Note: the PDK is modified. The flow below ran on IHP SG13G2 with a modified .lib file, in which the cells' delays, pin capacitances and power were randomly rescaled. The results are therefore not those of the original IHP SG13G2. The other PDK files (.lef, .gds, wire RC) are unchanged.

### src/rtl/systolic_feeder_if.sv
// Operand beat stream into the systolic feeder: one column of A and one
// row of B per beat, with valid/ready handshake and end-of-job marker.
interface systolic_feeder_if #(
  parameter int DW = 8
);
  logic          in_valid;
  logic          in_ready;
  logic [DW-1:0] in_a0;
  logic [DW-1:0] in_a1;
  logic [DW-1:0] in_b0;
  logic [DW-1:0] in_b1;
  logic          in_last;

  modport master (
    output in_valid, in_a0, in_a1, in_b0, in_b1, in_last,
    input  in_ready
  );

  modport slave (
    input  in_valid, in_a0, in_a1, in_b0, in_b1, in_last,
    output in_ready
  );
endinterface

### src/rtl/systolic_feeder.sv
// Operand sequencer for the 2x2 systolic MAC array: buffers a job of K beats,
// clears the accumulators, replays the beats with en_mac, waits for the array
// to settle and pulses done. Every output is driven straight from a flop.
module systolic_feeder #(
  parameter int DW      = 8,
  parameter int DEPTH   = 16,
  parameter int MAC_LAT = 1
) (
  input  logic                       clk,
  input  logic                       rst,
  systolic_feeder_if.slave           in_if,
  output logic [DW-1:0]              a0,
  output logic [DW-1:0]              a1,
  output logic [DW-1:0]              b0,
  output logic [DW-1:0]              b1,
  output logic                       en_mac,
  output logic                       acc_clr,
  output logic                       busy,
  output logic                       done,
  output logic [$clog2(DEPTH+1)-1:0] k_count
);

  localparam int KW  = $clog2(DEPTH + 1);
  localparam int AW  = (DEPTH > 1) ? $clog2(DEPTH) : 1;
  localparam int DCW = $clog2(MAC_LAT + 2);

  typedef enum logic [2:0] {
    S_LOAD,
    S_CLEAR,
    S_RUN,
    S_DRAIN,
    S_DONE
  } state_e;

  state_e           state_q, state_d;
  logic [AW-1:0]    wr_ptr_q, wr_ptr_d;
  logic [KW-1:0]    rd_ptr_q, rd_ptr_d;
  logic [KW-1:0]    k_count_q, k_count_d;
  logic [DCW-1:0]   drain_q, drain_d;
  logic [4*DW-1:0]  mem_q [DEPTH];
  logic [4*DW-1:0]  rd_beat;
  logic             accept;

  logic             in_ready_q;
  logic             busy_q, acc_clr_q, en_mac_q, done_q;
  logic [DW-1:0]    a0_q, a1_q, b0_q, b1_q;

  assign in_if.in_ready = in_ready_q;
  assign a0      = a0_q;
  assign a1      = a1_q;
  assign b0      = b0_q;
  assign b1      = b1_q;
  assign en_mac  = en_mac_q;
  assign acc_clr = acc_clr_q;
  assign busy    = busy_q;
  assign done    = done_q;
  assign k_count = k_count_q;

  // rd_ptr is 0 in CLEAR, so the same lookup serves the first RUN beat and the rest
  assign rd_beat = mem_q[rd_ptr_q[AW-1:0]];

  // Next-state, pointer and beat-count logic
  always_comb begin
    state_d   = state_q;
    wr_ptr_d  = wr_ptr_q;
    rd_ptr_d  = rd_ptr_q;
    k_count_d = k_count_q;
    drain_d   = drain_q;
    accept    = 1'b0;
    case (state_q)
      S_LOAD: begin
        accept = in_if.in_valid && in_ready_q;
        if (accept) begin
          wr_ptr_d  = wr_ptr_q + 1'b1;
          k_count_d = k_count_q + 1'b1;
          if (in_if.in_last || (k_count_q == KW'(DEPTH - 1))) begin
            state_d = S_CLEAR;
          end
        end
      end
      S_CLEAR: begin
        state_d  = S_RUN;
        rd_ptr_d = rd_ptr_q + 1'b1;
      end
      S_RUN: begin
        if (rd_ptr_q == k_count_q) begin
          state_d = (MAC_LAT == 0) ? S_DONE : S_DRAIN;
          drain_d = '0;
        end else begin
          rd_ptr_d = rd_ptr_q + 1'b1;
        end
      end
      S_DRAIN: begin
        if (drain_q == DCW'(MAC_LAT - 1)) begin
          state_d = S_DONE;
        end else begin
          drain_d = drain_q + 1'b1;
        end
      end
      S_DONE: begin
        state_d   = S_LOAD;
        wr_ptr_d  = '0;
        rd_ptr_d  = '0;
        k_count_d = '0;
      end
      default: state_d = S_LOAD;
    endcase
  end

  // State, pointers and counters
  always_ff @(posedge clk) begin
    if (rst) begin
      state_q   <= S_LOAD;
      wr_ptr_q  <= '0;
      rd_ptr_q  <= '0;
      k_count_q <= '0;
      drain_q   <= '0;
    end else begin
      state_q   <= state_d;
      wr_ptr_q  <= wr_ptr_d;
      rd_ptr_q  <= rd_ptr_d;
      k_count_q <= k_count_d;
      drain_q   <= drain_d;
    end
  end

  // Operand buffer; contents are don't-care after reset
  always_ff @(posedge clk) begin
    if (accept) begin
      mem_q[wr_ptr_q] <= {in_if.in_a0, in_if.in_a1, in_if.in_b0, in_if.in_b1};
    end
  end

  // Registered outputs decoded from the next state so they align with it
  always_ff @(posedge clk) begin
    if (rst) begin
      in_ready_q <= 1'b1;
      busy_q     <= 1'b0;
      acc_clr_q  <= 1'b0;
      en_mac_q   <= 1'b0;
      done_q     <= 1'b0;
      a0_q       <= '0;
      a1_q       <= '0;
      b0_q       <= '0;
      b1_q       <= '0;
    end else begin
      in_ready_q <= (state_d == S_LOAD);
      busy_q     <= (state_d != S_LOAD);
      acc_clr_q  <= (state_d == S_CLEAR);
      en_mac_q   <= (state_d == S_RUN);
      done_q     <= (state_d == S_DONE);
      if (state_d == S_RUN) begin
        {a0_q, a1_q, b0_q, b1_q} <= rd_beat;
      end else begin
        {a0_q, a1_q, b0_q, b1_q} <= '0;
      end
    end
  end

endmodule

### src/flat_wrapper.sv
// flat-port wrapper written by rule: the top's interface ports become plain ports
module systolic_feeder_flat 
#(
  parameter int DW      = 8,
  parameter int DEPTH   = 16,
  parameter int MAC_LAT = 1
)
  (clk, rst, a0, a1, b0, b1, en_mac, acc_clr, busy, done, k_count, in_if_in_valid, in_if_in_a0, in_if_in_a1, in_if_in_b0, in_if_in_b1, in_if_in_last, in_if_in_ready);
  systolic_feeder_if #(.DW(DW)) in_if_i ();
  input  logic clk;
  input  logic rst;
  output logic [DW-1:0] a0;
  output logic [DW-1:0] a1;
  output logic [DW-1:0] b0;
  output logic [DW-1:0] b1;
  output logic en_mac;
  output logic acc_clr;
  output logic busy;
  output logic done;
  output logic [$clog2(DEPTH+1)-1:0] k_count;
  input wire logic [$bits(in_if_i.in_valid)-1:0] in_if_in_valid;
  input wire logic [$bits(in_if_i.in_a0)-1:0] in_if_in_a0;
  input wire logic [$bits(in_if_i.in_a1)-1:0] in_if_in_a1;
  input wire logic [$bits(in_if_i.in_b0)-1:0] in_if_in_b0;
  input wire logic [$bits(in_if_i.in_b1)-1:0] in_if_in_b1;
  input wire logic [$bits(in_if_i.in_last)-1:0] in_if_in_last;
  output wire logic [$bits(in_if_i.in_ready)-1:0] in_if_in_ready;
  assign in_if_i.in_valid = in_if_in_valid;
  assign in_if_i.in_a0 = in_if_in_a0;
  assign in_if_i.in_a1 = in_if_in_a1;
  assign in_if_i.in_b0 = in_if_in_b0;
  assign in_if_i.in_b1 = in_if_in_b1;
  assign in_if_i.in_last = in_if_in_last;
  assign in_if_in_ready = in_if_i.in_ready;
  systolic_feeder #(.DW(DW), .DEPTH(DEPTH), .MAC_LAT(MAC_LAT)) u_core (.clk(clk), .rst(rst), .in_if(in_if_i), .a0(a0), .a1(a1), .b0(b0), .b1(b1), .en_mac(en_mac), .acc_clr(acc_clr), .busy(busy), .done(done), .k_count(k_count));
endmodule
### config.mk
export PLATFORM = ihp-sg13g2
export DESIGN_NAME = systolic_feeder_flat
export DESIGN_NICKNAME = d
export VERILOG_FILES = /design/src/rtl/systolic_feeder_if.sv /design/src/rtl/systolic_feeder.sv /design/src/flat_wrapper.sv
export SDC_FILE = /design/constraint.sdc
export NUM_CORES = 1
export LEC_CHECK = 0
export BUFFER_PORTS_ARGS = -buffer_cell sg13g2_buf_4
export CAP_MARGIN = 20
export CORE_ASPECT_RATIO = 0.9
export CORE_MARGIN = 30
export CORE_UTILIZATION = 24
export DETAILED_ROUTE_END_ITERATION = 7
export GPL_ROUTABILITY_DRIVEN = 0
export LIB_FILES = /design/modified/sg13g2_stdcell_typ_1p20V_25C.lib
export SLEW_MARGIN = 20
export SYNTH_ARGS = -nofsm -noshare
export SYNTH_HDL_FRONTEND = slang
export SYNTH_SLANG_ARGS = --single-unit
### constraint.sdc
create_clock -name clk -period 2.6 [get_ports clk]
set_clock_uncertainty 0.1 [all_clocks]
set_input_delay 0.39 -clock clk [delete_from_list [all_inputs] [get_ports clk]]
set_output_delay 0.39 -clock clk [all_outputs]
set_load 0.01 [all_outputs]
### ihp-sg13g2_excerpts/config.mk
# From ihp-sg13g2/config.mk (excerpt)
# The design's config.mk overrides what is set with ?=.
export DONT_USE_CELLS += \
sg13g2_lgcp_1 \
sg13g2_sighold \
sg13g2_slgcp_1 \
sg13g2_dfrbp_2
export IO_PLACER_V ?= Metal2
export IO_PLACER_H ?= Metal3
export CORE_MARGIN ?= 17.5
export PLACE_DENSITY ?= 0.65
export MIN_ROUTING_LAYER    ?= Metal2
export MAX_ROUTING_LAYER    ?= Metal5
### ihp-sg13g2_excerpts/tech.lef
# From ihp-sg13g2/lef/sg13g2_tech.lef (excerpt)
LAYER Metal2
  TYPE ROUTING ;
  DIRECTION VERTICAL ;
  PITCH 0.48 ;
  WIDTH 0.20 ;
END Metal2
LAYER Metal3
  TYPE ROUTING ;
  DIRECTION HORIZONTAL ;
  PITCH 0.42 ;
  WIDTH 0.20 ;
END Metal3
LAYER Metal4
  TYPE ROUTING ;
  DIRECTION VERTICAL ;
  PITCH 0.48 ;
  WIDTH 0.20 ;
END Metal4
LAYER Metal5
  TYPE ROUTING ;
  DIRECTION HORIZONTAL ;
  PITCH 0.42 ;
  WIDTH 0.20 ;
END Metal5
# From ihp-sg13g2/lef/sg13g2_stdcell.lef (excerpt)
SITE CoreSite
  CLASS CORE ;
  SIZE 0.48 BY 3.78 ;
END CoreSite
### ihp-sg13g2_excerpts/setRC.tcl
# From ihp-sg13g2/setRC.tcl (excerpt)
# kohm/um and pF/um, for estimates until the routed wires are extracted.
set_layer_rc -layer Metal2 -resistance 2.53519E-03 -capacitance 1.69121E-04
set_layer_rc -layer Metal3 -resistance 1.54329E-03 -capacitance 1.82832E-04
set_layer_rc -layer Metal4 -resistance 6.31424E-04 -capacitance 1.66454E-04
set_layer_rc -layer Metal5 -resistance 6.84051E-04 -capacitance 8.57431E-05
set_wire_rc -signal -resistance 2.07259E-03 -capacitance 1.73072E-04
set_wire_rc -clock -resistance 2.48603E-03 -capacitance 1.44812E-04
### ihp-sg13g2_excerpts/modified/cells.lib
/* modified .lib: these are not the original PDK's values */
/* Excerpt of the modified library that the flow read. It holds, for a selection of cell families,
   the type with the most instances after synthesis (run 1). Some cells of the worst setup path
   after layout (run 1) are included. Some of that path's arcs have their delay table, with only the
   index points near the path's slews and loads. Of an arc's conditions, only those that set its
   delay on the path are kept. Further tables are examples, with their first few index points only.
   Everything else is left out. */
/* /design/modified/sg13g2_stdcell_typ_1p20V_25C.lib (modified) */
library (sg13g2_stdcell_typ_1p20V_25C) {
  delay_model : table_lookup;
  capacitive_load_unit (1,pf);
  leakage_power_unit : "1pW";
  time_unit : "1ns";
  voltage_unit : "1V";
  nom_voltage : 1.2;
  power_lut_template (POWER_7x7ds1) {
    variable_1 : input_transition_time;
    variable_2 : total_output_net_capacitance;
  }
  lu_table_template (TIMING_DELAY_7x7ds1) {
    variable_1 : input_net_transition;
    variable_2 : total_output_net_capacitance;
  }
  power_lut_template (passive_POWER_7x1ds1) {
    variable_1 : input_transition_time;
  }
  cell (sg13g2_a21oi_1) {
    area : 9.072;
    cell_leakage_power : 108.753;
    pin (Y) {
      direction : "output";
      function : "!((A1*A2)+B1)";
      timing () {
        related_pin : "A1";
        timing_sense : negative_unate;
        timing_type : combinational;
        cell_rise (TIMING_DELAY_7x7ds1) {
          index_1 ("0.0186, 0.0966, 0.174");
          index_2 ("0.001, 0.0234, 0.039");
          values ( \
            "0.0464411, 0.176916, 0.266049", \
            "0.0719213, 0.20905, 0.298603", \
            "0.0858692, 0.236067, 0.326759" \
          );
        }
      }
    }
    pin (A1) {
      direction : "input";
      capacitance : 0.00313448;
      rise_capacitance : 0.00310536;
      fall_capacitance : 0.0031636;
    }
    pin (A2) {
      direction : "input";
      capacitance : 0.00317147;
      rise_capacitance : 0.00321965;
      fall_capacitance : 0.00312329;
    }
    pin (B1) {
      direction : "input";
      capacitance : 0.00299342;
      rise_capacitance : 0.00306675;
      fall_capacitance : 0.0029201;
    }
  }
  cell (sg13g2_and2_1) {
    area : 9.072;
    cell_leakage_power : 116.969;
    pin (X) {
      direction : "output";
      function : "(A*B)";
      timing () {
        related_pin : "A";
        timing_sense : positive_unate;
        timing_type : combinational;
        cell_rise (TIMING_DELAY_7x7ds1) {
          index_1 ("0.0186, 0.0966");
          index_2 ("0.001, 0.0234");
          values ( \
            "0.0742532, 0.151292", \
            "0.110306, 0.188434" \
          );
        }
      }
    }
    pin (A) {
      direction : "input";
      capacitance : 0.00251713;
      rise_capacitance : 0.00251893;
      fall_capacitance : 0.00251533;
    }
    pin (B) {
      direction : "input";
      capacitance : 0.00251076;
      rise_capacitance : 0.0025636;
      fall_capacitance : 0.00245791;
    }
  }
  cell (sg13g2_buf_1) {
    area : 7.2576;
    cell_leakage_power : 132.38;
    pin (X) {
      direction : "output";
      function : "A";
      timing () {
        related_pin : "A";
        timing_sense : positive_unate;
        timing_type : combinational;
        cell_rise (TIMING_DELAY_7x7ds1) {
          index_1 ("0.3294, 0.6408, 1.263");
          index_2 ("0.001, 0.0234");
          values ( \
            "0.191388, 0.291894", \
            "0.247761, 0.358572", \
            "0.323656, 0.453848" \
          );
        }
      }
      internal_power () {
        related_pin : "A";
        rise_power (POWER_7x7ds1) {
          index_1 ("0.0186, 0.0966, 0.174");
          index_2 ("0.001, 0.0234");
          values ( \
            "0.0111431, 0.0119426", \
            "0.0106139, 0.0112693", \
            "0.010688, 0.0111688" \
          );
        }
      }
    }
    pin (A) {
      direction : "input";
      capacitance : 0.00217285;
      rise_capacitance : 0.00220102;
      fall_capacitance : 0.00214469;
    }
  }
  cell (sg13g2_dfrbpq_1) {
    area : 48.9888;
    cell_leakage_power : 791.3;
    pin (Q) {
      direction : "output";
      function : "IQ";
      timing () {
        related_pin : "CLK";
        timing_sense : non_unate;
        timing_type : rising_edge;
        cell_rise (TIMING_DELAY_7x7ds1) {
          index_1 ("0.0186, 0.0966, 0.174");
          index_2 ("0.0648, 0.108");
          values ( \
            "0.380518, 0.515601", \
            "0.42335, 0.558522", \
            "0.452194, 0.587324" \
          );
        }
      }
    }
    pin (CLK) {
      direction : "input";
      capacitance : 0.00293586;
      rise_capacitance : 0.00314751;
      fall_capacitance : 0.00268893;
      internal_power () {
        rise_power (passive_POWER_7x1ds1) {
          index_1 ("0.0186, 0.0966, 0.174");
          values ( \
            "0.0210994, 0.0203616, 0.020412" \
          );
        }
      }
    }
    pin (D) {
      direction : "input";
      capacitance : 0.0015048;
      rise_capacitance : 0.0014941;
      fall_capacitance : 0.0015155;
    }
    pin (RESET_B) {
      direction : "input";
      capacitance : 0.00539186;
      rise_capacitance : 0.00540239;
      fall_capacitance : 0.00538308;
    }
    ff (IQ,IQN) {
      clear : "RESET_B'";
      clocked_on : "CLK";
      next_state : "D";
    }
  }
  cell (sg13g2_inv_1) {
    area : 5.4432;
    cell_leakage_power : 85.6844;
    pin (Y) {
      direction : "output";
      function : "!(A)";
      timing () {
        related_pin : "A";
        timing_sense : negative_unate;
        timing_type : combinational;
        cell_rise (TIMING_DELAY_7x7ds1) {
          index_1 ("0.0186, 0.0966");
          index_2 ("0.001, 0.0234");
          values ( \
            "0.0230325, 0.0950845", \
            "0.0446134, 0.142664" \
          );
        }
      }
    }
    pin (A) {
      direction : "input";
      capacitance : 0.0029248;
      rise_capacitance : 0.00297758;
      fall_capacitance : 0.00287202;
    }
  }
  cell (sg13g2_mux2_1) {
    area : 18.144;
    cell_leakage_power : 362.118;
    pin (X) {
      direction : "output";
      function : "(!S*A0)+(S*A1)";
      internal_power () {
        related_pin : "S";
        rise_power (POWER_7x7ds1) {
          index_1 ("0.0186, 0.0966");
          index_2 ("0.001, 0.0234, 0.039");
          values ( \
            "0.0118906, 0.0123892, 0.0124252", \
            "0.0117709, 0.0122442, 0.0123207" \
          );
        }
      }
    }
    pin (A0) {
      direction : "input";
      capacitance : 0.0035313;
      rise_capacitance : 0.00358522;
      fall_capacitance : 0.00347736;
    }
    pin (A1) {
      direction : "input";
      capacitance : 0.00366345;
      rise_capacitance : 0.00371716;
      fall_capacitance : 0.00360975;
    }
    pin (S) {
      direction : "input";
      capacitance : 0.00641389;
      rise_capacitance : 0.00647267;
      fall_capacitance : 0.00635512;
    }
  }
  cell (sg13g2_mux4_1) {
    area : 38.1024;
    pin (X) {
      direction : "output";
      function : "(A0*(!S0*!S1))+(A1*(S0*!S1))+(A2*(!S0*S1))+(A3*(S0*S1))";
      timing () {
        related_pin : "S0";
        timing_sense : positive_unate;
        timing_type : combinational;
        when : "(!A2 * A3 * S1)";
        cell_rise (TIMING_DELAY_7x7ds1) {
          index_1 ("0.174, 0.3294");
          index_2 ("0.001, 0.0234, 0.039");
          values ( \
            "0.275719, 0.397023, 0.463575", \
            "0.339457, 0.466594, 0.533606" \
          );
        }
      }
    }
    pin (A0) {
      direction : "input";
      capacitance : 0.00353365;
      rise_capacitance : 0.00358887;
      fall_capacitance : 0.00347843;
    }
    pin (A1) {
      direction : "input";
      capacitance : 0.00350487;
      rise_capacitance : 0.0035567;
      fall_capacitance : 0.00345305;
    }
    pin (A2) {
      direction : "input";
      capacitance : 0.00353193;
      rise_capacitance : 0.00358496;
      fall_capacitance : 0.00347891;
    }
    pin (A3) {
      direction : "input";
      capacitance : 0.00361037;
      rise_capacitance : 0.00366191;
      fall_capacitance : 0.00355882;
    }
    pin (S0) {
      direction : "input";
      capacitance : 0.010476;
      rise_capacitance : 0.0124849;
      fall_capacitance : 0.00846696;
    }
    pin (S1) {
      direction : "input";
      capacitance : 0.00637292;
      rise_capacitance : 0.00644309;
      fall_capacitance : 0.00630276;
    }
  }
  cell (sg13g2_nand2b_1) {
    area : 9.072;
    cell_leakage_power : 151.769;
    pin (Y) {
      direction : "output";
      function : "!(!A_N*B)";
      timing () {
        related_pin : "A_N";
        timing_sense : positive_unate;
        timing_type : combinational;
        cell_rise (TIMING_DELAY_7x7ds1) {
          index_1 ("0.0186, 0.0966");
          index_2 ("0.001, 0.0234, 0.039");
          values ( \
            "0.0468809, 0.105807, 0.144976", \
            "0.076897, 0.136336, 0.175674" \
          );
        }
      }
    }
    pin (A_N) {
      direction : "input";
      capacitance : 0.00221976;
      rise_capacitance : 0.00224938;
      fall_capacitance : 0.00219014;
    }
    pin (B) {
      direction : "input";
      capacitance : 0.00299512;
      rise_capacitance : 0.00311227;
      fall_capacitance : 0.00287797;
    }
  }
  cell (sg13g2_nor2_1) {
    area : 7.2576;
    cell_leakage_power : 81.265;
    pin (Y) {
      direction : "output";
      function : "!(A+B)";
    }
    pin (A) {
      direction : "input";
      capacitance : 0.00367922;
      rise_capacitance : 0.00364474;
      fall_capacitance : 0.00371371;
    }
    pin (B) {
      direction : "input";
      capacitance : 0.00353206;
      rise_capacitance : 0.00362125;
      fall_capacitance : 0.00344286;
    }
  }
  cell (sg13g2_nor4_1) {
    area : 10.8864;
    pin (Y) {
      direction : "output";
      function : "!(A+B+C+D)";
      timing () {
        related_pin : "D";
        timing_sense : negative_unate;
        timing_type : combinational;
        cell_rise (TIMING_DELAY_7x7ds1) {
          index_1 ("0.0966, 0.174, 0.3294");
          index_2 ("0.001, 0.0234");
          values ( \
            "0.140738, 0.538255", \
            "0.168663, 0.578095", \
            "0.209077, 0.662873" \
          );
        }
      }
    }
    pin (A) {
      direction : "input";
      capacitance : 0.00361397;
      rise_capacitance : 0.0035724;
      fall_capacitance : 0.00365552;
    }
    pin (B) {
      direction : "input";
      capacitance : 0.00363363;
      rise_capacitance : 0.00362258;
      fall_capacitance : 0.00364467;
    }
    pin (C) {
      direction : "input";
      capacitance : 0.00359652;
      rise_capacitance : 0.00361327;
      fall_capacitance : 0.00357976;
    }
    pin (D) {
      direction : "input";
      capacitance : 0.00342743;
      rise_capacitance : 0.0035386;
      fall_capacitance : 0.00331628;
    }
  }
  cell (sg13g2_o21ai_1) {
    area : 9.072;
    cell_leakage_power : 145.636;
    pin (Y) {
      direction : "output";
      function : "!((A1+A2)*B1)";
      timing () {
        related_pin : "B1";
        timing_sense : negative_unate;
        timing_type : combinational;
        when : "(!A1 * A2)";
        cell_fall (TIMING_DELAY_7x7ds1) {
          index_1 ("0.0186, 0.0966");
          index_2 ("0.001, 0.0234");
          values ( \
            "0.037555, 0.154268", \
            "0.063122, 0.202833" \
          );
        }
      }
    }
    pin (A1) {
      direction : "input";
      capacitance : 0.00472017;
      rise_capacitance : 0.00484985;
      fall_capacitance : 0.00459049;
    }
    pin (A2) {
      direction : "input";
      capacitance : 0.00467684;
      rise_capacitance : 0.00493856;
      fall_capacitance : 0.00441512;
    }
    pin (B1) {
      direction : "input";
      capacitance : 0.00449348;
      rise_capacitance : 0.00461947;
      fall_capacitance : 0.0043675;
    }
  }
  cell (sg13g2_or3_1) {
    area : 12.7008;
    cell_leakage_power : 206.05;
    pin (X) {
      direction : "output";
      function : "(A+B+C)";
      timing () {
        related_pin : "C";
        timing_sense : positive_unate;
        timing_type : combinational;
        cell_rise (TIMING_DELAY_7x7ds1) {
          index_1 ("0.0186, 0.0966");
          index_2 ("0.001, 0.0234");
          values ( \
            "0.0592194, 0.128648", \
            "0.0972796, 0.167651" \
          );
        }
      }
    }
    pin (A) {
      direction : "input";
      capacitance : 0.00342438;
      rise_capacitance : 0.00343835;
      fall_capacitance : 0.00341043;
    }
    pin (B) {
      direction : "input";
      capacitance : 0.00333647;
      rise_capacitance : 0.00338498;
      fall_capacitance : 0.00328796;
    }
    pin (C) {
      direction : "input";
      capacitance : 0.00317207;
      rise_capacitance : 0.00329919;
      fall_capacitance : 0.00304495;
    }
  }
  cell (sg13g2_tiehi) {
    area : 7.2576;
    cell_leakage_power : 75.4859;
    pin (L_HI) {
      direction : "output";
      function : "1";
    }
  }
  cell (sg13g2_xor2_1) {
    area : 14.5152;
    cell_leakage_power : 288.315;
    pin (X) {
      direction : "output";
      function : "(A^B)";
      timing () {
        related_pin : "A";
        timing_sense : non_unate;
        timing_type : combinational;
        cell_rise (TIMING_DELAY_7x7ds1) {
          index_1 ("0.0186, 0.0966, 0.174");
          index_2 ("0.001, 0.0234, 0.039");
          values ( \
            "0.0710587, 0.230707, 0.34005", \
            "0.105681, 0.270758, 0.380457", \
            "0.126868, 0.304472, 0.415089" \
          );
        }
      }
    }
    pin (A) {
      direction : "input";
      capacitance : 0.00545801;
      rise_capacitance : 0.00552297;
      fall_capacitance : 0.00539304;
    }
    pin (B) {
      direction : "input";
      capacitance : 0.00487883;
      rise_capacitance : 0.00495593;
      fall_capacitance : 0.00480173;
    }
  }
}
(results with the modified .lib)
# After elaboration in Yosys (flattened, before gate mapping)
# Memories as Yosys holds them, arrays and structs flattened. A register that Yosys moved wholly into a read port is not among the register bits.
# Cells that the tools add are included.
# totals
output_inout_bits	42
elab_cells	59
memories	1
ff_bits	24
mem_bits_rw	512
# memory_table
memory	depth	word_bits	read_ports	rd_ports_with_merged_regs	write_ports	line_no	rtl
u_core.mem_q	16	32	1	1	1	systolic_feeder.sv:40	logic [4*DW-1:0] mem_q [DEPTH];
# op_classes
n_mux	17
n_reduce_logical	13
add_sub_neg	4
n_eq_ne	13
bitwise_logic	1
# op_table
cell	count
one-hot mux 5 bit (3 select lines)	1
two-way mux 3 bit	4
one-hot mux 3 bit (4 select lines)	1
adder 5 x 1 -> 5 bit, second input constant	2
two-way mux 5 bit	2
one-hot mux 5 bit (2 select lines)	1
== test 3 x 2 -> 1 bit, second input constant	3
one-hot mux 4 bit (2 select lines)	1
== test 3 x 1 -> 1 bit, second input constant	2
== test 3 bit, second input constant	2
zero test 3 bit	2
nonzero test 3 bit	2
== test 5 x 4 -> 1 bit, second input constant	1
== test 5 bit	1
adder 4 x 1 -> 4 bit, second input constant	1
two-way mux 2 bit	2
two-way mux 4 bit	1
inequality test 2 x 1 -> 1 bit, second input constant	2
inequality test 2 bit, second input constant	2
one-hot mux 2 bit (2 select lines)	1
AND reduction 2 bit	2
nonzero test 2 bit	2
two-way mux 1 bit	3
AND reduction 3 bit	1
other kinds (6)	6

# Depth between registers and ports, before layout
# Gate-level depths: netlist (run 1).
# logic_depth
word_depth	8
ltp_mapped	10
ltp_nobuf	5

# Worst setup path after synthesis (run 1)
# Ideal clock, no wire load.
# synth_timing
path_kind	register to register
from	register u_core.state_q[0]
to	memory u_core.mem_q[0][10] (netlist bit)
period_less_slack_ns	2.033
required_ns	2.352
setup_ns	0.148
path_slack_ns	0.567
arrival_ns	1.785
path_buffers	4
stages_incl_launch_ff	10
cell_sequence	dfrbpq_1 -> buf_16 -> or2_2 -> buf_8 -> nor4_2 -> nand2b_2 -> nor3_2 -> buf_8 -> buf_16 -> mux2_2
# synth_between
elab_chain_len	4
# synth_rtl
element	line_no	rtl
start, declared	systolic_feeder.sv:35	state_e state_q, state_d;
start signal, assigned	systolic_feeder.sv:119	state_q <= state_d;
zero test 3 bit	systolic_feeder.sv:70	case (state_q)
two-way mux 1 bit	systolic_feeder.sv:70	
two-way mux 1 bit	systolic_feeder.sv:129	if (accept) begin
two-way mux 1 bit (implied by the code)	systolic_feeder.sv:130	mem_q[wr_ptr_q] <= {in_if.in_a0, in_if.in_a1, in_if.in_b0, in_if.in_b1};
end, declared	systolic_feeder.sv:40	
# No other way between the ends.

# Final worst setup path (run 1)
# layout_timing
from	register u_core.rd_ptr_q[3]
to	register u_core.a0_q[6], in the netlist u_core.a0[6]
# layout_between
elab_chain_len	6
# layout_rtl
element	line_no	rtl
start, declared	systolic_feeder.sv:37	logic [KW-1:0] rd_ptr_q, rd_ptr_d;
start signal, assigned	systolic_feeder.sv:121	rd_ptr_q <= rd_ptr_d;
== test 5 bit	systolic_feeder.sv:86	if (rd_ptr_q == k_count_q) begin
two-way mux 3 bit	systolic_feeder.sv:86	
one-hot mux 3 bit (4 select lines)	systolic_feeder.sv:70	
== test 3 x 2 -> 1 bit	systolic_feeder.sv:152	if (state_d == S_RUN) begin
inverter 1 bit (no line)	n/a	
OR reduction 2 bit (no line)	n/a	
end signal, assigned	systolic_feeder.sv:153	{a0_q, a1_q, b0_q, b1_q} <= rd_beat;
end, declared	systolic_feeder.sv:46	logic [DW-1:0] a0_q, a1_q, b0_q, b1_q;
# Parallel ways exist; a longest one is shown, timed or not.
# A chain may end at the register's enable or synchronous reset.

# Cells and area after synthesis (run 1), for the excerpt's cell types
# synth_cells_by_type
lib_cell	count	total_area_um2
dfrbpq_1	567	27776.6
mux2_1	530	9616.3
buf_1	99	718.5
mux4_1	98	3734.0
o21ai_1	56	508.0
nor2_1	52	377.4
a21oi_1	44	399.2
nand2b_1	27	244.9
and2_1	14	127.0
xor2_1	9	130.6
inv_1	7	38.1
nor4_1	3	32.7
or3_1	2	25.4
tiehi	1	7.3
types not in the excerpt (24)	266	4022.8
total	1775	47758.9

# Cell delays on the worst setup path of the routed design (run 1)
# Extracted parasitics: loads include the wires, and delays are computed at the effective capacitance, not at the whole load.
# layout_path_start
path_kind	register to register
launch_clk_at_ns	0.5114
# layout_arcs
lib_cell	pins	edge_in_out	input_wire_delay_ns	input_slew_ns	output_load_pF	cell_delay_ns
dfrbpq_1	CLK to Q	rise to rise	0.0000	0.0371	0.0885	0.4629
buf_8	A to X	rise to rise	0.0026	0.4075	0.0706	0.2836
buf_2	A to X	rise to rise	0.0002	0.0861	0.0606	0.2563
mux4_1	S0 to X	rise to rise	0.0014	0.1871	0.0040	0.2973
or3_1	C to X	rise to rise	0.0000	0.0649	0.0053	0.0952
o21ai_1	B1 to Y	rise to fall	0.0000	0.0432	0.0118	0.1055
nor4_1	D to Y	fall to rise	0.0002	0.1315	0.0198	0.4916
buf_1	A to X	rise to rise	0.0006	0.5569	0.0019	0.2368
# layout_path_end
arrival_ns	2.7456
required_ns	2.8874
path_slack_ns	0.1418

(results with the modified .lib)
==> impl_metrics.json, run 1 <==
{
  "routed_wirelength_um": 95800,
  "clkTransAtPathRegs_ns": 0.04,
  "grt_use_total_pct": 4.83,
  "drive_gt1_share_pct": 13.4,
  "dieWidth_um": 530,
  "setup-violations-final": 0,
  "cts_buffers": 88,
  "holdWs_ns": 0.0954,
  "synth_most_common_cell": "dfrbpq_1",
  "yosysUniqueCellTypes": 38,
  "cts.path.max_buffers": 3,
  "fillers": 12600,
  "grt-ovfl-total": 0,
  "ant_nets": 0,
  "end_kind": "register",
  "htree_levels": 4,
  "drc": 0,
  "final_hold_viol_count": 0,
  "ys_ff_latch": 567,
  "port_buffers": 77,
  "placed_area_um2": 53100,
  "p_int_mw": 38.0,
  "dpl.hpwl_um": 70400,
  "area_delta_synth_final_pct": 21.1,
  "rows": 111,
  "net-switching-power_mw": 4.27,
  "cts_setup_buffers": 0,
  "yosysTopAreaCell": "dfrbpq_1",
  "clock_sinks": 567,
  "antenna_found_initial": 1,
  "p_total_mw": 42.2,
  "utilization_pct": 29.3,
  "core-area_um2": 197000,
  "route.vias.total": 15100,
  "multi_input_area_um2": 17100,
  "p_leak_nw": 11900,
  "nWellTaps": 0,
  "cts_resized": 0,
  "die-height_um": 483,
  "path_class": "register to register",
  "grt_pass1_vias": 17100,
  "worstMarginPinSlew_ns": 0.562,
  "dr.pass1.iters": 4,
  "critPathRequiredTime_ns": 2.89,
  "synth.top_cells.by_count": "567 x dfrbpq_1, 530 x mux2_1, 99 x buf_1",
  "power_frac_clock_pct": 31.4,
  "die-area_um2": 256000,
  "seq_power_share_pct": 60.7,
  "arrival_ns": 2.75,
  "p_comb_share_pct": 7.9,
  "yosys_warnings": 1,
  "grt_pass1_wl_um": 140000,
  "cts_tree": "done",
  "cts_root_buffer": "buf_16",
  "hp-class": "primary input to register",
  "power_density_nw_per_um2": 730,
  "worstPathMaxFanout": 8,
  "grt_max_degree": 17,
  "finalSetupTns_ns": 0,
  "synth_top_area_share_pct": 58.2,
  "outcome": "finished with violations",
  "clkLatencyLatePin_ns": 0.53,
  "p_sw_share_pct": 10.1,
  "num_io_pins": 78,
  "stdcell_area_um2": 57800,
  "rsz0062_at_grt": "no",
  "synth_area_leaders": "dfrbpq_1 58%, mux2_1 20%, mux4_1 7.8%",
  "initial_core_util_pct": 24.2,
  "final_nets": 2633,
  "synth_area_per_cell_um2": 26.9,
  "postSynthCellCount": 1775,
  "synth_ff_type": "dfrbpq_1",
  "vdd.ir_drop.worst_v": 0.00881,
  "relSlewSlack_pct": 77.6,
  "antenna_cells": 0,
  "avgViaCountPerCell": 5.80,
  "period_minus_slack_ns": 2.46,
  "yosysSeqAreaShare_pct": 58.2,
  "fin_crit_sh_pct": 94.5,
  "fmax_mhz": 407,
  "area.sequential_um2": 27800,
  "syn-cell-area_um2": 47800,
  "cp-start-kind": "register",
  "failed_checks": "max-fanout violations",
  "slew_viol_final": 0,
  "routedWlPerCell_um": 36.8,
  "cap_violations": 0,
  "drt_iter0_drc": 648,
  "fanout_violations": 1
}
-- stage by stage --
step	setup slack, ns	cells
2_1_floorplan	0.567	2341
3_3_place_gp	0.110	2486
3_5_place_dp	0.155	2486
4_1_cts	0.0881	2601
5_1_grt	0.000316	2605
6_report	0.142	2605
-- cells by family after synthesis --
group / share of synthesized area [%]
multiplexers: 29.1
flip-flops: 58.2
AND/OR/NAND/NOR: 3.17
AO/OA/AOI/OAI: 3.12
buffers and inverters: 5.96
other: 0.0152
XOR/XNOR: 0.456
-- worst max-delay path: stages, from the launching register on --
cell,delay [ns]
dfrbpq_1,0.46
buf_8,0.28
buf_2,0.26
mux4_1,0.30
or3_1,0.10
o21ai_1,0.11
nor4_1,0.49
buf_1,0.24
-- sequential cells by signal, indices dropped and copies added (netlist names), 4 cells and up --
name	flops
u_core.k_count	5
u_core.mem_q	512
u_core.b1	8
u_core.wr_ptr_q	4
u_core.a1	8
u_core.b0	8
u_core.rd_ptr_q	5
u_core.a0	8
-- worst paths after layout --
| path | start | to | slack, ns | cells past startpoint |
|---|---|---|---|---|
| setup reg to reg | u_core.rd_ptr_q[3]$_SDFFE_PP0P_ | u_core.a0[6]$_SDFF_PP0_ | 0.14 | 7 |
| hold / removal | in_if_in_a1[2] | u_core.mem_q[15][18]$_DFFE_PP_ | 0.1 | 2 |
| setup / recovery | u_core.rd_ptr_q[3]$_SDFFE_PP0P_ | u_core.a0[6]$_SDFF_PP0_ | 0.14 | 7 |
| hold reg to reg | u_core.rd_ptr_q[4]$_SDFFE_PP0P_ | u_core.rd_ptr_q[4]$_SDFFE_PP0P_ | 0.28 | 2 |
-- metal layers --
layer   GRT usage, %  wire length [um]  share of wire (%)
Metal2          10.4             46900                 49
Metal3          8.97             48300                 50
Metal4             0               562               0.59
Metal5             0                12              0.013
-- cell type report --
| cell class | instances | area share (%) |
|---|---|---|
| clock buffer | 97 | 7.61 |
| clock inverter | 1 | 0.00941 |
| inverter | 7 | 0.0659 |
| multi-input combinational | 989 | 29.6 |
| sequential | 567 | 48.0 |
| tie | 567 | 7.12 |
| timing repair buffer | 377 | 7.56 |
-- repair_timing --
| item | in CTS | in global routing |
|---|---|---|
| hold buffers | 17 | 4 |
| setup endpoints to repair | 0 | 0 |
| endpoints found under the hold margin | 37 | 9 |
-- layout by cell type, fill, tap and decap left out, types with 2 or more instances in the layout --
cell type        n
dfrbpq_1       567
tiehi          567
mux2_1         530
buf_1          144
buf_4          112
mux4_1          98
buf_16          97
buf_2           69
o21ai_1         56
nor2_1          52
a21oi_1         44
a22oi_1         42
buf_8           31
mux2_2          28
nand2b_1        27
dlygate4sd3_1   21
nand3_1         15
nand2_1         15
and2_1          14
nor3_1           9
xor2_1           9
inv_1            8
nand4_1          7
nor2b_1          6
xnor2_1          6
a221oi_1         6
nor4_2           3
nand3b_1         3
nor4_1           3
a21o_1           3
nand2_2          2
nor3_2           2
nand2b_2         2
or3_1            2
-- power by group through the flow --
| stage | clock, mW | sequential [mW] | combinational [mW] |
|---|---|---|---|
| after floorplan | 0 | 25.8 | 2.67 |
| after global placement | 0 | 25.9 | 3.26 |
| after detailed placement | 0 | 25.9 | 3.27 |
| after CTS | 13.4 | 25.6 | 3.32 |
| after global routing | 13.7 | 25.7 | 3.54 |
| final | 13.3 | 25.6 | 3.32 |
(Power assumes the default switching activity.)
==> run 2, diff against run 1 <==
==> constraint.sdc (replaced) <==
create_clock -name clk -period 2 [get_ports clk]
set_clock_uncertainty 0.1 [all_clocks]
set_input_delay 0.1 -clock clk [delete_from_list [all_inputs] [get_ports clk]]
set_output_delay 0.1 -clock clk [all_outputs]
set_load 0.01 [all_outputs]
(results with the modified .lib)
==> run 2 against run 1 <==
The flow finishes with violations (max-fanout violations, negative setup slack). Register-to-register slack lost 0.20 ns. Sequential power grew 30%. Setup slack lost 0.20 ns. Utilization grew 1.7 points. Total power grew 31%. Global-route usage is essentially flat. Clock-buffer cell count is the same. Critical path type unchanged. Largest power group unchanged.
==> impl_metrics.json, run 2 (synthesized netlist as in run 1, its figures left out) <==
{
  "area_delta_synth_final_pct": 28.0,
  "rsz0062_at_grt": "yes",
  "dieWidth_um": 530,
  "critPathRequiredTime_ns": 2.27,
  "htree_levels": 4,
  "cts_root_buffer": "buf_16",
  "clock_sinks": 567,
  "max_stage_delay_ns": 0.26,
  "power_density_nw_per_um2": 908,
  "dpl.hpwl_um": 70200,
  "drc": 0,
  "cts_buffers": 88,
  "critical-path-top-delay-family": "buffers and inverters",
  "fmax_mhz": 487,
  "worstPathMaxFanout": 8,
  "initial_core_util_pct": 24.2,
  "setup-violations-final": 26,
  "dp.cells": 2516,
  "grt_pass1_vias": 17200,
  "finalSetupTns_ns": -0.387,
  "largest-register": "u_core.mem_q",
  "stdcell_area_um2": 61100,
  "final_nets": 2732,
  "core-area_um2": 197000,
  "routedWlPerCell_um": 35.3,
  "antenna_found_initial": 1,
  "relSlewSlack_pct": 84.1,
  "path_class": "register to register",
  "min_path_cells": 3,
  "slew_viol_final": 0,
  "drt_iter0_drc": 709,
  "critPathBufInv": 4,
  "arrival_ns": 2.32,
  "holdWs_ns": 0.107,
  "outcome": "finished with violations",
  "placed_area_um2": 54600,
  "dr.pass1.iters": 5,
  "period_minus_slack_ns": 2.05,
  "grt-ovfl-total": 0,
  "cp-start-kind": "register",
  "cts.path.max_buffers": 3,
  "end_kind": "register",
  "fanout_violations": 1,
  "p_leak_nw": 11800,
  "avgViaCountPerCell": 5.74,
  "route.vias.total": 15500,
  "hp-class": "primary input to register",
  "port_buffers": 77,
  "rr_worst_depth": 9,
  "worst_slack_ns": -0.0533,
  "grt_use_total_pct": 4.81,
  "crit_path_cell_trace": "or2_2 > nor3_2 > buf_2 > nand2_2 > buf_1 > nor3_2 > buf_8 > buf_2 > mux2_1",
  "layout_common_cells": "567 x tiehi, 566 x dfrbpq_1, 530 x mux2_1",
  "fillers": 12300,
  "nWellTaps": 0,
  "routed_wirelength_um": 95400,
  "grt_pass1_wl_um": 140000,
  "drive_gt1_share_pct": 15.9,
  "grt_max_degree": 17,
  "crit_cells": 9,
  "clkLatencyLatePin_ns": 0.53,
  "final_common_cell": "tiehi",
  "failed_checks": "max-fanout violations, negative setup slack",
  "die-area_um2": 256000,
  "clkTransAtPathRegs_ns": 0.04,
  "largest_reg_flops": 512,
  "worst_path_max_delay_cell": "mux2_1",
  "ant_nets": 0,
  "fin_cells": 2704,
  "cap_violations": 0,
  "cts_tree": "done",
  "fin_crit_sh_pct": 103,
  "antenna_cells": 0,
  "rows": 111,
  "num_io_pins": 78,
  "worstMarginPinSlew_ns": 0.398,
  "final_hold_viol_count": 0,
  "vdd.ir_drop.worst_v": 0.0120,
  "die-height_um": 483
}
-- run 2: cell types whose count changed in the layout (fill, tap and decap cells not counted), moves of 3 or more --
cell / previous run / this run
a21oi_2: 0 / 3
buf_2: 69 / 45
a21oi_1: 44 / 41
buf_8: 31 / 92
buf_16: 97 / 136
nor3_1: 9 / 6
buf_1: 144 / 160
nor3_2: 2 / 5
buf_4: 112 / 104
dlygate4sd3_1: 21 / 36
-- run 2: metrics by stage --
stage / setup slack, ns / utilization (%) / total power [mW]
3_3_place_gp: -0.0857 / 27.7 / 38.3
2_1_floorplan: 0.00837 / - / 37.0
3_5_place_dp: -0.0980 / 27.7 / 38.3
4_1_cts: -0.0461 / 30.3 / 55.5
6_report: -0.0533 / 31.0 / 55.5
5_1_grt: -0.153 / 31.0 / 56.5
-- run 2: worst register-to-register path, delay by kind of cell (launching register included) --
family	cells	stage delay (ns)
simple gates	4	0.57
mux	1	0.26
buf+inv	4	0.76
flops	1	0.21
-- run 2: area by class of cell --
cell class	count	area (um^2)	share of cell area [%]
Timing Repair Buffer	476	7610	12.4
Inverter	7	38.1	0.0623
Clock inverter	1	5.44	0.00890
Tie cell	567	4120	6.73
Sequential cell	567	27800	45.4
Multi-Input combinational cell	989	17200	28.1
Clock buffer	97	4400	7.20
-- run 2: what timing repair did --
action                                 CTS  global route
pin swaps                                2            11
endpoints found under the hold margin  237             0
hold buffers                            36             0
setup endpoints to repair              219           463
setup buffers                           13            41
resized for setup                       12            84
-- run 2: routing by layer --
metal	wire length, um	vias up	part of all wire (%)	track usage, %
Metal5	18	-	0.019	0
Metal4	951	4	1.0	0.0688
Metal3	47500	105	50	8.87
Metal2	47000	7129	49	10.4
Metal1	-	8282	-	-
-- run 2: worst paths after layout --
path	endpoint	slack, ns	start
max	u_core.mem_q[3][30]$_DFFE_PP_	-0.05	u_core.state_q[1]$_SDFF_PP0_
min	u_core.mem_q[9][15]$_DFFE_PP_	0.11	in_if_in_b0[7]
max reg2reg	u_core.mem_q[3][30]$_DFFE_PP_	-0.05	u_core.state_q[1]$_SDFF_PP0_
min reg2reg	u_core.drain_q[1]$_SDFFE_PP0P_	0.27	u_core.drain_q[1]$_SDFFE_PP0P_
-- run 2: power breakdown --
group	internal [mW]	switching, mW
Sequential	32.8	0.520
Clock	13.7	3.58
Combinational	3.43	1.51
Total	49.9	5.61
